`src/rtl/pu_slave_spi.sv`:
```
// SPI slave processing unit: double-buffered rx/tx word buffers between an
// external SPI master (mode 0, MSB first) and the PU data bus.
module pu_slave_spi #(
    parameter int DATA_WIDTH     = 32,
    parameter int ATTR_WIDTH     = 4,
    parameter int SPI_DATA_WIDTH = 8,
    parameter int BUF_SIZE       = 8
) (
    input  logic                  clk,
    input  logic                  rst,
    input  logic                  signal_wr,
    input  logic [DATA_WIDTH-1:0] data_in,
    input  logic                  signal_oe,
    input  logic                  signal_cycle,
    output logic [DATA_WIDTH-1:0] data_out,
    output logic [ATTR_WIDTH-1:0] attr_out,
    input  logic                  cs,
    input  logic                  sclk,
    input  logic                  mosi,
    output logic                  miso,
    output logic                  flag_overflow
);

    localparam int AW     = $clog2(BUF_SIZE);
    localparam int CW     = AW + 1;
    localparam int FRAMES = DATA_WIDTH / SPI_DATA_WIDTH;
    localparam int SBW    = $clog2(SPI_DATA_WIDTH + 1);
    localparam int FBW    = $clog2(FRAMES + 1);

    typedef enum logic [1:0] {IDLE, LOAD, SHIFT, COMMIT} state_t;

    state_t                state_q, state_d;
    logic [2:0]            cs_sr_q, cs_sr_d;
    logic [2:0]            sclk_sr_q, sclk_sr_d;
    logic [1:0]            mosi_sr_q, mosi_sr_d;
    logic [SBW-1:0]        bit_q, bit_d;
    logic [FBW-1:0]        frm_q, frm_d;
    logic [DATA_WIDTH-1:0] rx_shift_q, rx_shift_d;
    logic [DATA_WIDTH-1:0] tx_shift_q, tx_shift_d;
    logic [CW-1:0]         rx_cnt_q, rx_cnt_d;
    logic [CW-1:0]         tx_rd_q, tx_rd_d;
    logic [CW-1:0]         wr_ptr_q, wr_ptr_d;
    logic [CW-1:0]         tx_cnt_q, tx_cnt_d;
    logic [CW-1:0]         commit_cnt_q, commit_cnt_d;
    logic [CW-1:0]         rd_ptr_q, rd_ptr_d;
    logic [CW-1:0]         rd_cnt_q, rd_cnt_d;
    logic                  rx_bank_q, rx_bank_d;
    logic                  tx_bank_q, tx_bank_d;
    logic                  swap_pend_q, swap_pend_d;
    logic                  ovf_q, ovf_d;
    logic                  commit_ovf_q, commit_ovf_d;
    logic                  rd_ovf_q, rd_ovf_d;

    logic [DATA_WIDTH-1:0] rx_mem_q [2][BUF_SIZE];
    logic [DATA_WIDTH-1:0] tx_mem_q [2][BUF_SIZE];

    logic                  cs_fall, cs_rise, sclk_rise, sclk_fall;
    logic                  swap_now, rx_we, tx_we;
    logic [DATA_WIDTH-1:0] rx_wdata, tx_word;

    assign cs_fall   = cs_sr_q[2] & ~cs_sr_q[1];
    assign cs_rise   = ~cs_sr_q[2] & cs_sr_q[1];
    assign sclk_rise = ~sclk_sr_q[2] & sclk_sr_q[1];
    assign sclk_fall = sclk_sr_q[2] & ~sclk_sr_q[1];
    assign rx_wdata  = {rx_shift_q[DATA_WIDTH-2:0], mosi_sr_q[1]};
    assign tx_word   = (tx_rd_q < tx_cnt_q) ?
                       tx_mem_q[~tx_bank_q][tx_rd_q[AW-1:0]] : '0;
    assign swap_now  = (state_q == IDLE) && (signal_cycle || swap_pend_q);
    assign tx_we     = signal_wr && (wr_ptr_q < CW'(BUF_SIZE));
    assign miso          = tx_shift_q[DATA_WIDTH-1];
    assign flag_overflow = ovf_q;

    always_comb begin
        state_d      = state_q;
        cs_sr_d      = {cs_sr_q[1:0], cs};
        sclk_sr_d    = {sclk_sr_q[1:0], sclk};
        mosi_sr_d    = {mosi_sr_q[0], mosi};
        bit_d        = bit_q;
        frm_d        = frm_q;
        rx_shift_d   = rx_shift_q;
        tx_shift_d   = tx_shift_q;
        rx_cnt_d     = rx_cnt_q;
        tx_rd_d      = tx_rd_q;
        ovf_d        = ovf_q;
        commit_cnt_d = commit_cnt_q;
        commit_ovf_d = commit_ovf_q;
        rx_we        = 1'b0;
        unique case (state_q)
            IDLE: begin
                if (cs_fall) begin
                    state_d = LOAD;
                    ovf_d   = 1'b0;
                end
            end
            LOAD: begin
                tx_shift_d = tx_word;
                rx_cnt_d   = '0;
                bit_d      = '0;
                frm_d      = '0;
                state_d    = SHIFT;
            end
            SHIFT: begin
                if (sclk_rise) begin
                    rx_shift_d = rx_wdata;
                    if (bit_q == SBW'(SPI_DATA_WIDTH - 1)) begin
                        bit_d = '0;
                        if (frm_q == FBW'(FRAMES - 1)) begin
                            frm_d = '0;
                            if (tx_rd_q < CW'(BUF_SIZE))
                                tx_rd_d = tx_rd_q + 1'b1;
                            if (rx_cnt_q < CW'(BUF_SIZE)) begin
                                rx_we    = 1'b1;
                                rx_cnt_d = rx_cnt_q + 1'b1;
                            end else begin
                                ovf_d = 1'b1;
                            end
                        end else begin
                            frm_d = frm_q + 1'b1;
                        end
                    end else begin
                        bit_d = bit_q + 1'b1;
                    end
                end
                // Counters at zero on a falling edge mean a word just ended.
                if (sclk_fall) begin
                    if (bit_q == '0 && frm_q == '0)
                        tx_shift_d = tx_word;
                    else
                        tx_shift_d = {tx_shift_q[DATA_WIDTH-2:0], 1'b0};
                end
                if (cs_rise)
                    state_d = COMMIT;
            end
            COMMIT: begin
                commit_cnt_d = rx_cnt_q;
                commit_ovf_d = ovf_q;
                tx_shift_d   = '0;
                tx_rd_d      = '0;
                state_d      = IDLE;
            end
            default: state_d = IDLE;
        endcase
    end

    always_comb begin
        swap_pend_d = swap_pend_q;
        rx_bank_d   = rx_bank_q;
        tx_bank_d   = tx_bank_q;
        tx_cnt_d    = tx_cnt_q;
        rd_cnt_d    = rd_cnt_q;
        rd_ovf_d    = rd_ovf_q;
        wr_ptr_d    = tx_we ? wr_ptr_q + 1'b1 : wr_ptr_q;
        rd_ptr_d    = rd_ptr_q;
        if (signal_oe && rd_ptr_q < rd_cnt_q)
            rd_ptr_d = rd_ptr_q + 1'b1;
        if (swap_now) begin
            swap_pend_d = 1'b0;
            rx_bank_d   = ~rx_bank_q;
            tx_bank_d   = ~tx_bank_q;
            tx_cnt_d    = wr_ptr_d;
            wr_ptr_d    = '0;
            rd_ptr_d    = '0;
            rd_cnt_d    = commit_cnt_q;
            rd_ovf_d    = commit_ovf_q;
        end else if (signal_cycle) begin
            swap_pend_d = 1'b1;
        end
    end

    always_comb begin
        data_out = '0;
        attr_out = '0;
        if (signal_oe) begin
            attr_out[1] = rd_ovf_q;
            if (rd_ptr_q < rd_cnt_q)
                data_out = rx_mem_q[~rx_bank_q][rd_ptr_q[AW-1:0]];
            else
                attr_out[0] = 1'b1;
        end
    end

    always_ff @(posedge clk) begin
        if (rx_we)
            rx_mem_q[rx_bank_q][rx_cnt_q[AW-1:0]] <= rx_wdata;
        if (tx_we)
            tx_mem_q[tx_bank_q][wr_ptr_q[AW-1:0]] <= data_in;
    end

    always_ff @(posedge clk or posedge rst) begin
        if (rst) begin
            state_q      <= IDLE;
            cs_sr_q      <= '0;
            sclk_sr_q    <= '0;
            mosi_sr_q    <= '0;
            bit_q        <= '0;
            frm_q        <= '0;
            rx_shift_q   <= '0;
            tx_shift_q   <= '0;
            rx_cnt_q     <= '0;
            tx_rd_q      <= '0;
            wr_ptr_q     <= '0;
            tx_cnt_q     <= '0;
            commit_cnt_q <= '0;
            rd_ptr_q     <= '0;
            rd_cnt_q     <= '0;
            rx_bank_q    <= 1'b0;
            tx_bank_q    <= 1'b0;
            swap_pend_q  <= 1'b0;
            ovf_q        <= 1'b0;
            commit_ovf_q <= 1'b0;
            rd_ovf_q     <= 1'b0;
        end else begin
            state_q      <= state_d;
            cs_sr_q      <= cs_sr_d;
            sclk_sr_q    <= sclk_sr_d;
            mosi_sr_q    <= mosi_sr_d;
            bit_q        <= bit_d;
            frm_q        <= frm_d;
            rx_shift_q   <= rx_shift_d;
            tx_shift_q   <= tx_shift_d;
            rx_cnt_q     <= rx_cnt_d;
            tx_rd_q      <= swap_now ? '0 : tx_rd_d;
            wr_ptr_q     <= wr_ptr_d;
            tx_cnt_q     <= tx_cnt_d;
            commit_cnt_q <= swap_now ? '0 : commit_cnt_d;
            rd_ptr_q     <= rd_ptr_d;
            rd_cnt_q     <= rd_cnt_d;
            rx_bank_q    <= rx_bank_d;
            tx_bank_q    <= tx_bank_d;
            swap_pend_q  <= swap_pend_d;
            ovf_q        <= ovf_d;
            commit_ovf_q <= swap_now ? 1'b0 : commit_ovf_d;
            rd_ovf_q     <= rd_ovf_d;
        end
    end

endmodule
```
`config.mk`:
```
export PLATFORM = ihp-sg13g2
export DESIGN_NAME = pu_slave_spi
export DESIGN_NICKNAME = d
export VERILOG_FILES = /design/src/rtl/pu_slave_spi.sv
export SDC_FILE = /design/constraint.sdc
export NUM_CORES = 1
export LEC_CHECK = 0
export ABC_CLOCK_PERIOD_IN_PS = 3600
export BUFFER_PORTS_ARGS = -buffer_cell sg13g2_buf_2
export CELL_PAD_IN_SITES_DETAIL_PLACEMENT = 1
export CELL_PAD_IN_SITES_GLOBAL_PLACEMENT = 1
export CORE_UTILIZATION = 50
export CTS_CLUSTER_DIAMETER = 80
export DETAILED_ROUTE_END_ITERATION = 8
export PLACE_DENSITY_LB_ADDON = 0.05
export RECOVER_POWER = 100
export SYNTH_ARGS = -nofsm -noshare
export SYNTH_HDL_FRONTEND = slang
export SYNTH_SLANG_ARGS = --single-unit
```
`constraint.sdc`:
```
create_clock -name clk -period 3.6 [get_ports clk]
set_clock_uncertainty 0.1 [all_clocks]
set_input_delay 0.9 -clock clk [delete_from_list [all_inputs] [get_ports clk]]
set_output_delay 0.9 -clock clk [all_outputs]
set_load 0.05 [all_outputs]
```
-- Yosys cells after proc, flatten, opt, wreduce, memory -nomap -nowiden
Memory sizes are Yosys's and may differ from the RTL's.
Cells that the tools add are included.
- add/subtract/negate cells: 6
- order comparisons: 11
- eq/ne operators: 17
- muxes and demuxes: 64
- bitwise operators: 14
- reduce and logical (&&, ||, !) cells: 25
- operators by type and width (cell ; count):
    2-to-1 mux 256 bit ; 2
    2-to-1 mux 32 bit ; 11
    binary-select mux 32 bit (select 3 bit) ; 2
    demux 32 bit (select 3 bit) ; 2
    one-hot mux 32 bit (3 select lines) ; 1
    2-to-1 mux 4 bit ; 17
    one-hot mux 4 bit (2 select lines) ; 3
    adder 4 x 1 -> 4 bit (second input constant) ; 5
    2-to-1 mux 1 bit ; 17
    greater-or-equal comparator 4 bit (second input constant) ; 4
    != test 2 bit (second input constant) ; 8
    NOT 3 -> 4 bit ; 4
    < comparator 4 bit (second input constant) ; 3
    != test 3 bit (second input constant) ; 4
    AND reduction 5 bit ; 2
    nonzero test 2 bit ; 5
    2-to-1 mux 3 bit ; 3
    < comparator 4 x 1 -> 1 bit (second input constant) ; 2
    < comparator 4 bit ; 2
    one-hot mux 2 bit (4 select lines) ; 1
    AND reduction 2 bit ; 4
    logical AND 1 bit ; 6
    2-to-1 mux 2 bit ; 3
    NOT 1 bit ; 6
    other kinds (15) ; 20
- register bits after elaboration: 114
- RAM bits: 1024
- input port bits: 40
- output and inout port bits: 38
- word-level logic and storage cells: 160
- memories: 2
- memory list (name ; words ; width ; rd ports ; clocked after memory_dff ; write ports ; RTL line ; text):
    rx_mem_q ; 2 ; 256 ; 1 ; 0 ; 1 ; 54 ; logic [DATA_WIDTH-1:0] rx_mem_q [2][BUF_SIZE];
    tx_mem_q ; 2 ; 256 ; 1 ; 0 ; 1 ; 55 ; logic [DATA_WIDTH-1:0] tx_mem_q [2][BUF_SIZE];

-- Logic depth before layout (Yosys ltp)
Gate-level depths: netlist (run 1).
An unclocked memory read counts as a cell.
- depth after elaboration: 9
- gate-level depth with buffers: 11
- depth with buffers taken out: 5

-- Least setup slack after synthesis (run 1)
OpenSTA, ideal clock, no wires.
- path kind: input -> output
- from: in signal_oe
- to: out data_out[12]
- arrival time: 1.682 ns
- required time: 2.600 ns
- path slack: 0.918 ns
- cell stages on the path: 4
- path buffers: 2
- cells stage by stage: o21ai_1 -> buf_1 -> buf_2 -> nor3_1
- longest elaborated chain between the ends: 1
- ends and longest elaborated chain (what ; RTL line ; text):
    from (decl) ; 13 ; input logic signal_oe,
    2-to-1 mux 32 bit ; 173 ; if (signal_oe) begin
    to (decl) ; 15 ; output logic [DATA_WIDTH-1:0] data_out,
No other way between the ends.

-- Worst setup path in the final report (run 1)
- from: reg rx_bank_q
- to: out data_out[28]
- longest elaborated chain between the ends: 7
- ends and longest elaborated chain (what ; RTL line ; text):
    from (decl) ; 47 ; logic rx_bank_q, rx_bank_d;
    from (signal assigned) ; 228 ; rx_bank_q <= rx_bank_d;
    NOT 1 bit ; 176 ; data_out = rx_mem_q[~rx_bank_q][rd_ptr_q[AW-1:0]];
    memory (2 x 256 bit) ; -- ;
    binary-select mux 32 bit (select 3 bit) ; 176 ;
    2-to-1 mux 32 bit (implied by the code) (2 in series) ; 176 ;
    2-to-1 mux 32 bit ; 175 ; if (rd_ptr_q < rd_cnt_q)
    2-to-1 mux 32 bit ; 173 ;
No other way between the ends. The select of a mux whose other input is x is not followed.

==> impl_metrics.toml, run 1 <==
[cts]
clockRootBuffer = "buf_16"
cts.htree.levels = 5
clkTransAtPathRegs_ps = 30
clockBufferDepth = 4
cts_sinks = 1138
cts_buffers = 193
insertion_delay_ps = 420
cts_tree = "built"
cts_hold_repair.buffers = 0

[synth]
synth_comb_area_leader = "multiplexers"
synthCells = 3616
yosys_warnings = 1
ys.flop_type = "dfrbpq_1"
synthXorXnorAreaFrac = 0.00120
synth_mux_area_frac = 0.312
syn_area_um2 = 96700
syn_area_per_cell_um2 = 26.8
seq_area_frac_synth = 0.576
synth_compound_area_frac = 0.0247
synth-simple-area-share = 0.0325
ys_seq_elements = 1138
yosysUniqueCellTypes = 36

[critical_path]
r2r_setup_slack_ps = 350
cp-startpoint = "rx_bank_q$_DFFE_PP0P_"
path_cells = "buf_1 > buf_1 > buf_1 > mux4_1 > mux2_1 > nand2_1 > o21ai_1 > nor2b_1 > buf_1"
cpMostUsedCell = "buf_1"
cp-end-kind = "output port"
cp.required_ps = 2600
path_class = "reg2out"
critPathSlowestCell = "dfrbpq_1"
r2r_start = "state_q[0]$_DFFE_PP0P_"
slowest_delay_ps = 320
arrival_ps = 2300
r2r_end = "rx_mem_q[1][214]$_DFFE_PP_"
r2r_cells = 6
worst-path-max-fanout = 8
startpoint_type = "flip-flop"

[die]
tap_cells = 0
rows = 115
coreArea_um2 = 191000
io_pins = 78
die_height_um = 475
fp.dieW_um = 475
initial_core_util = 0.507
dieArea_um2 = 225000

[timing]
rsz0062_at_grt = "no"
fin_crit_ps = 3300
setup_tns_ps = 0
report.final.slew_viol_count = 0
worst_slew_pin_slew_ps = 1490
slew_headroom = 0.407
fmax_mhz = 303
final_hold_viol_count = 0
fanout_violations = 1
period_share = 0.915
finalSetupViolations = 0

[route]
firstDrtPassIters = 5
via_per_inst = 6.08
wirelength_um = 181000
ant_nets = 0
num_vias = 30400
wire_per_inst_um = 36.2
drc = 0
drtIter0Drc = 1102

[placed_design]
place_hpwl_um = 131000
globalplace.congestion = 0.456
port_buffers = 75

[pwr]
p_leak_uw = 5.27
ir_worst_vdd_mv = 6.29
p_per_area_nw_per_um2 = 365

[grt]
grt_max_degree = 17
grt-ovfl-total = 0
antenna_found_initial = 1
grt_pass1_vias = 34500
grt_pass1_wl_um = 271000
grt_util_all_layers = 0.103

[worst_hold_path]
hold_end = "cs_sr_q[1]$_DFF_PP0_"
timing.hold.worst.start = "cs_sr_q[0]$_DFF_PP0_"
hp-class = "reg2reg"
whs_path_depth = 0

[final_layout]
area_growth_pct = 16.8
n_antenna_cell = 0
finalCoreUtilization = 0.592
nets = 5014
final_common_cell = "mux2_1"
drive_gt1_frac = 0.0552
fill_cells = 10400
layout_common_cells = "mux2_1 (1208), dfrbpq_1 (1138), tiehi (1024), buf_1 (506), mux4_1 (217)"

[run]
drv_cap = 0

[outcome]
status = "finished with violations"
violations = "max-fanout violations"
-- cell usage after synthesis (4+ instances only) --
| library cell | instances | area [um2] |
|---|---|---|
| xnor2_1 | 5 | 72.6 |
| mux4_1 | 217 | 8270 |
| nand3b_1 | 19 | 241 |
| a21oi_1 | 66 | 599 |
| nor2b_1 | 57 | 517 |
| a22oi_1 | 33 | 358 |
| a21o_1 | 4 | 50.8 |
| o21ai_1 | 60 | 544 |
| nand2b_1 | 28 | 254 |
| buf_4 | 52 | 755 |
| buf_8 | 46 | 1090 |
| a221oi_1 | 58 | 842 |
| nand3_1 | 24 | 218 |
| nor3_1 | 24 | 218 |
| nor2b_2 | 4 | 50.8 |
| mux2_1 | 1208 | 21900 |
| nor2_1 | 77 | 559 |
| buf_16 | 12 | 544 |
| nor3_2 | 5 | 81.6 |
| buf_1 | 208 | 1510 |
| nand4_1 | 8 | 87.1 |
| buf_2 | 110 | 998 |
| inv_1 | 45 | 245 |
| nand2_1 | 48 | 348 |
| dfrbpq_1 | 1138 | 55700 |
| or2_1 | 15 | 136 |
| and2_1 | 28 | 254 |
-- through the flow --
step           cells  worst slack (ps)  hold slack [ps]  power [uW]  area, um2
2_1_floorplan   4640               437             83.6       27200     104000
3_3_place_gp    4779               491             84.7       28800     104000
3_5_place_dp    4779               478             84.8       28900     104000
4_1_cts         4999              3.91             78.1       41400     113000
5_1_grt         4999              30.8             81.4       42600     113000
6_report        4999               305             91.2       41200     113000
-- sequential cells by signal, indices dropped and copies added (netlist names), 4 cells and up --
name / cells
rd_cnt_q: 4
wr_ptr_q: 4
tx_shift_q: 32
tx_mem_q: 512
rx_cnt_q: 4
bit_q: 4
commit_cnt_q: 4
rx_mem_q: 512
rd_ptr_q: 4
tx_rd_q: 4
tx_cnt_q: 4
rx_shift_q: 31
-- layer usage --
layer / routed length, um / track usage
Metal4: 1140 / 0.000239
Metal2: 100000 / 0.255
Metal5: 0 / 0
Metal3: 79600 / 0.166
-- worst max path at each step --
stage,to,slack (ps),depth (start not counted)
finish,data_out[28],300,9
global route,data_out[6],30,9
CTS,data_out[0],4,9
detailed placement,data_out[0],480,6
global placement,data_out[0],490,6
floorplan,bit_q[0]$_DFFE_PP0P_,440,1
-- repair_timing --
| item | in CTS | in global routing |
|---|---|---|
| setup endpoints to repair | 0 | 9 |
| resized for setup | 0 | 6 |
| setup buffers | 0 | 0 |
-- area by class of cell --
class	instances	area [um2]	share of cell area
multi-input cells	2003	35800	0.317
tie cells	1026	7450	0.0659
clock buffers	209	9480	0.0839
flip-flops and latches	1138	55700	0.493
inverters	45	245	0.00217
repair buffers	567	4230	0.0374
clock inverters	11	65.3	0.000578
-- power breakdown --
| group | internal [uW] | total (uW) | switching, uW |
|---|---|---|---|
| Combinational | 4010 | 7070 | 3060 |
| Clock | 8450 | 12500 | 4030 |
| Sequential | 20700 | 21700 | 916 |
| Total | 33200 | 41200 | 8000 |
-- logic make-up after synthesis --
kind of cell | Yosys count
multiplexers | 1425
flip-flops | 1138
buffers and inverters | 473
AND/OR/NAND/NOR | 349
AO/OA/AOI/OAI | 221
XOR/XNOR | 8
other | 2
-- worst max-delay path, delay by kind of cell, from the launching register on --
kind | cells | cell delay, ps
buffers and inverters | 4 | 1040
AND/OR/NAND/NOR | 2 | 210
flip-flops | 1 | 320
multiplexers | 2 | 240
AO/OA/AOI/OAI | 1 | 60
Power figures use the tool's default switching activity.
==> inputs of run 2 (changes only) <==
--- a/config.mk
+++ b/config.mk
@@ -5,11 +5,11 @@
 export SDC_FILE = /design/constraint.sdc
 export NUM_CORES = 1
 export LEC_CHECK = 0
-export ABC_CLOCK_PERIOD_IN_PS = 3600
+export ABC_CLOCK_PERIOD_IN_PS = 2800
 export BUFFER_PORTS_ARGS = -buffer_cell sg13g2_buf_2
 export CELL_PAD_IN_SITES_DETAIL_PLACEMENT = 1
 export CELL_PAD_IN_SITES_GLOBAL_PLACEMENT = 1
-export CORE_UTILIZATION = 50
+export CORE_UTILIZATION = 49
 export CTS_CLUSTER_DIAMETER = 80
 export DETAILED_ROUTE_END_ITERATION = 8
 export PLACE_DENSITY_LB_ADDON = 0.05
==> constraint.sdc (replaced) <==
create_clock -name clk -period 2.8 [get_ports clk]
set_clock_uncertainty 0.1 [all_clocks]
set_input_delay 0.7 -clock clk [delete_from_list [all_inputs] [get_ports clk]]
set_output_delay 0.7 -clock clk [all_outputs]
set_load 0.05 [all_outputs]
==> run 2 against run 1 <==
Compared with the run above: the flow still finishes with violations (max-fanout violations); worst hold slack improved by 5.1 ps; register-to-register slack lost 130 ps; wire length about the same; sequential cell count stayed put; clock power increased by 27%; sequential share of layout area down 0.27 points; count of clock-buffer cells in the layout fell by 1; power up 28%; critical path type unchanged.
==> impl_metrics.toml, run 2 (synthesized netlist as in run 1, its figures left out) <==
[outcome]
status = "finished with violations"
violations = "max-fanout violations"

[timing]
slew_headroom = 0.741
report.final.slew_viol_count = 0
fmax_mhz = 383
worst_slew_pin_slew_ps = 649
period_share = 0.933
fanout_violations = 1
fin_crit_ps = 2610
final_hold_viol_count = 0
setup_tns_ps = 0
rsz0062_at_grt = "yes"
finalSetupViolations = 0

[critical_path]
cp-startpoint = "rd_cnt_q[0]$_DFFE_PP0P_"
slowest_delay_ps = 180
cp-end-kind = "output port"
cp_num_cells = 11
arrival_ps = 1810
r2r_end = "rx_mem_q[0][131]$_DFFE_PP_"
cp.required_ps = 2000
worst-path-max-fanout = 8
path_class = "reg2out"
critical_path.top_delay_family = "buffers and inverters"
crit_buf_inv = 6
r2r_start = "state_q[1]$_DFFE_PP0P_"
startpoint_type = "flip-flop"
critPathSlowestCell = "dfrbpq_1"
path_cells = "nor2b_2 > a21oi_2 > a221oi_1 > o21ai_1 > buf_4 > buf_2 > buf_4 > buf_8 > buf_2 > nor2b_1 > buf_8"
endpoint = "data_out[23]"
r2r_cells = 8
r2r_setup_slack_ps = 220

[pwr]
p_per_area_nw_per_um2 = 466
p_comb_frac = 0.173
seqPwrFrac = 0.527
power.switching_uw = 10300
p_leak_uw = 5.58
internal_power_uw = 42700
finalPower_uw = 52900
ir_worst_vdd_mv = 9.34
clkPwrFrac = 0.301
p_sw_frac = 0.194

[die]
tap_cells = 0
initial_core_util = 0.493
coreArea_um2 = 196000
die_height_um = 479
fp.dieW_um = 479
io_pins = 78
rows = 117
dieArea_um2 = 230000

[cts]
cts.htree.levels = 5
cts_tree = "built"
clockBufferDepth = 4
cts_hold_repair.buffers = 0
clockRootBuffer = "buf_16"
clkTransAtPathRegs_ps = 20
insertion_delay_ps = 420
cts_buffers = 192
cts_sinks = 1138

[grt]
grt_max_degree = 17
antenna_found_initial = 0
grt_pass1_wl_um = 271000
grt_pass1_vias = 34500
grt-ovfl-total = 0
grt_util_all_layers = 0.101

[placed_design]
globalplace.congestion = 0.455
port_buffers = 75
place_hpwl_um = 132000

[route]
firstDrtPassIters = 5
wirelength_um = 181000
wire_per_inst_um = 35.9
num_vias = 30600
via_per_inst = 6.07
drc = 0
ant_nets = 0
drtIter0Drc = 1184

[worst_hold_path]
hp-class = "reg2reg"
timing.hold.worst.start = "mosi_sr_q[0]$_DFF_PP0_"

[final_layout]
drive_gt1_frac = 0.0703
n_antenna_cell = 0
fill_cells = 10800
final_common_cell = "mux2_1"
layout_common_cells = "mux2_1 (1208), dfrbpq_1 (1134), tiehi (1024), buf_1 (483), mux4_1 (217)"
nets = 5058
area_growth_pct = 17.5

[run]
drv_cap = 0
-- run 2: cell types whose count changed in the layout (fill, tap and decap cells not counted), moves of 2 or more --
cell      previous run  this run
buf_2               61       100
buf_1              506       483
buf_4                0        19
buf_8                0        11
inv_1               53        46
dfrbpq_1          1138      1134
dfrbpq_2             0         4
nor3_1              29        25
nor3_2               0         4
nor2b_1             59        56
nor2b_2              2         5
buf_16             209       207
-- run 2: worst min path at each step --
stage               depth (start not counted)                      to
floorplan                                   0    cs_sr_q[1]$_DFF_PP0_
global placement                            0    cs_sr_q[1]$_DFF_PP0_
detailed placement                          0    cs_sr_q[1]$_DFF_PP0_
CTS                                         0    cs_sr_q[1]$_DFF_PP0_
global route                                0    cs_sr_q[1]$_DFF_PP0_
finish                                      0  mosi_sr_q[1]$_DFF_PP0_
-- run 2: cell type report --
class / count / area [um2] / area share
tie: 1026 / 7450 / 0.0655
clock inverter: 3 / 16.3 / 0.000144
multi-input combinational: 2003 / 35800 / 0.315
timing repair buffer: 612 / 4920 / 0.0433
sequential: 1138 / 55800 / 0.491
inverter: 45 / 249 / 0.00219
clock buffer: 208 / 9410 / 0.0828
-- run 2: power by group through the flow --
stage | logic [uW] | registers [uW] | clock network [uW]
2_1_floorplan | 7380 | 27500 | 0
3_3_place_gp | 9080 | 28000 | 0
3_5_place_dp | 9180 | 28100 | 0
4_1_cts | 9250 | 27900 | 16100
5_1_grt | 9910 | 28100 | 16700
6_report | 9140 | 27900 | 15900
-- run 2: metrics by stage --
| stage | hold WS [ps] | cells | util | instance area (um2) | worst slack [ps] |
|---|---|---|---|---|---|
| after detailed placement | 88.6 | 4818 | 0.532 | 105000 | 226 |
| after global placement | 88.4 | 4818 | 0.532 | 105000 | 212 |
| after floorplan | 83.6 | 4640 | - | 104000 | 508 |
| final | 96.3 | 5035 | 0.579 | 114000 | 189 |
| after CTS | 98.1 | 5032 | 0.581 | 114000 | 0.572 |
| after global routing | 100 | 5035 | 0.579 | 114000 | -29.2 |
-- run 2: routing by layer --
layer | GRT usage | routed length, um | vias to the layer above
Metal1 | - | - | 16100
Metal2 | 0.248 | 99700 | 14300
Metal3 | 0.162 | 79100 | 235
Metal4 | 0.00121 | 1930 | 0
Metal5 | 0 | 0 | -
-- run 2: what timing repair did --
| action | in CTS | in global routing |
|---|---|---|
| setup buffers | 3 | 3 |
| gates resized for setup | 23 | 30 |
| pin swaps | 1 | 0 |
| endpoints found under the setup margin | 32 | 31 |
==> inputs of run 3 (changes only) <==
--- a/config.mk
+++ b/config.mk
@@ -7,9 +7,8 @@
 export LEC_CHECK = 0
 export ABC_CLOCK_PERIOD_IN_PS = 2800
 export BUFFER_PORTS_ARGS = -buffer_cell sg13g2_buf_2
-export CELL_PAD_IN_SITES_DETAIL_PLACEMENT = 1
-export CELL_PAD_IN_SITES_GLOBAL_PLACEMENT = 1
-export CORE_UTILIZATION = 49
+export CORE_ASPECT_RATIO = 1.5
+export CORE_UTILIZATION = 50
 export CTS_CLUSTER_DIAMETER = 80
 export DETAILED_ROUTE_END_ITERATION = 8
 export PLACE_DENSITY_LB_ADDON = 0.05
==> run 3 against run 2 <==
Compared with the run above: the run still ends with max-fanout violations unresolved; via count about the same; design area about the same; largest cell class unchanged; clock power about the same; first-iteration DRC count increased by 17%; setup slack got worse by 4.0 ps; utilization increased by 1.1 points; sequential share of layout area about the same; combinational power increased by 2%; non-clock buffer count increased by 2; global-route usage increased by 0.12 points.
==> impl_metrics.toml, run 3 (synthesized netlist as in run 1, its figures left out) <==
[placed_design]
port_buffers = 75
place_area_um2 = 104000
pre_cts_ws_ps = 143
globalplace.congestion = 0.459
place_hpwl_um = 132000

[cts]
cts_buffers = 192
cts_sinks = 1138
clockBufferDepth = 4
cts.htree.levels = 5
insertion_delay_ps = 430
clockRootBuffer = "buf_16"
cts_tree = "built"
cts_hold_repair.buffers = 0
clkTransAtPathRegs_ps = 20

[route]
drtIter0Drc = 1384
dr_wl_metal3_um = 72400
ant_nets = 0
num_vias = 30600
wire_per_inst_um = 35.4
wl_metal2_um = 104000
firstDrtPassIters = 5
wirelength_um = 178000
metal4_length_um = 2290
drc = 0
via_per_inst = 6.07

[critical_path]
path_class = "reg2out"
r2r_cells = 7
r2r_start = "state_q[0]$_DFFE_PP0P_"
cp.required_ps = 2000
r2r_setup_slack_ps = 230
arrival_ps = 1820
worst-path-max-fanout = 8
startpoint_type = "flip-flop"
cp-startpoint = "rd_ptr_q[1]$_DFFE_PP0P_"
cp-end-kind = "output port"
r2r_end = "rx_mem_q[0][129]$_DFFE_PP_"

[grt]
grt_pass1_vias = 33400
antenna_found_initial = 0
grt_pass1_wl_um = 264000
grt_util_all_layers = 0.102
grt-ovfl-total = 0
grt_max_degree = 17

[pwr]
power.switching_uw = 10400
seqPwrFrac = 0.525
p_sw_frac = 0.195
p_comb_frac = 0.175
internal_power_uw = 42700
ir_worst_vdd_mv = 16.4
p_per_area_nw_per_um2 = 467
clkPwrFrac = 0.300
p_leak_uw = 5.71

[die]
die_height_um = 574
tap_cells = 0
fp.dieW_um = 394
coreArea_um2 = 192000
rows = 142
io_pins = 78
dieArea_um2 = 226000
initial_core_util = 0.503

[final_layout]
fill_cells = 9271
nets = 5060
n_antenna_cell = 0
area_growth_pct = 17.4
final_common_cell = "mux2_1"
drive_gt1_frac = 0.0695
design_area_um2 = 114000
layout_common_cells = "mux2_1 (1208), dfrbpq_1 (1136), tiehi (1024), buf_1 (482), mux4_1 (217)"

[outcome]
status = "finished with violations"
violations = "max-fanout violations"

[timing]
report.final.slew_viol_count = 0
fanout_violations = 1
finalSetupViolations = 0
period_share = 0.934
worst_slew_pin_slew_ps = 1000
slew_headroom = 0.601
fin_crit_ps = 2620
finalWorstSetupSlack_ps = 185
fmax_mhz = 382
final_hold_viol_count = 0
setup_tns_ps = 0
rsz0062_at_grt = "yes"

[worst_hold_path]
timing.hold.worst.start = "cs_sr_q[0]$_DFF_PP0_"
hp-class = "reg2reg"
whs_path_depth = 0
hold_end = "cs_sr_q[1]$_DFF_PP0_"

[run]
drv_cap = 0
[run 3: cell types whose count changed in the layout (fill, tap and decap cells not counted), sizes merged]
cell | before | now
inv | 48 | 46
buf | 820 | 822
[run 3: worst max-delay path by stage]
stage,to,slack (ps),cells after the start
global placement,data_out[5],150,6
global route,data_out[24],-10,8
finish,data_out[12],180,7
detailed placement,data_out[5],140,6
floorplan,data_out[24],510,7
CTS,data_out[24],-0.4,8
[run 3: metal layers]
layer / up-vias / share of wire / global-route usage
Metal5: - / 0 / 0
Metal4: 0 / 0.013 / 0.00171
Metal3: 274 / 0.41 / 0.151
Metal2: 14200 / 0.58 / 0.266
Metal1: 16100 / - / -
[run 3: timing repair]
action	in CTS	in global routing
pin swaps	2	1
setup endpoints to repair	32	31
gates resized for setup	25	30
setup buffers	1	2
[run 3: final cells by class]
cell class | count | area (um2) | area share
Timing Repair Buffer | 614 | 4890 | 0.0430
Inverter | 45 | 250 | 0.00220
Sequential cell | 1138 | 55800 | 0.491
Clock buffer | 208 | 9430 | 0.0831
Clock inverter | 1 | 5.44 | 0.0000479
Multi-Input combinational cell | 2003 | 35800 | 0.315
Tie cell | 1026 | 7450 | 0.0656
[run 3: critical path, stage by stage, from the launching register on]
cell	delay (ps)
dfrbpq_2	240
buf_8	130
buf_1	280
mux4_1	310
mux2_1	140
nor2_1	80
nor3_1	70
buf_2	140
[run 3: power by group through the flow]
stage	registers [uW]	clock network [uW]	logic, uW
global placement	28000	0	9250
detailed placement	28000	0	9330
floorplan	27500	0	7380
global route	28100	16700	10000
CTS	27900	16100	9400
finish	27800	15900	9290
[run 3: through the flow]
step	total power (uW)	utilization	hold WS [ps]	instances
CTS	53300	0.592	96.5	5033
detailed placement	37400	0.543	89.2	4823
finish	53100	0.590	96.4	5035
global placement	37200	0.543	91.1	4823
floorplan	34900	-	83.6	4640
global route	54800	0.590	99.8	5035
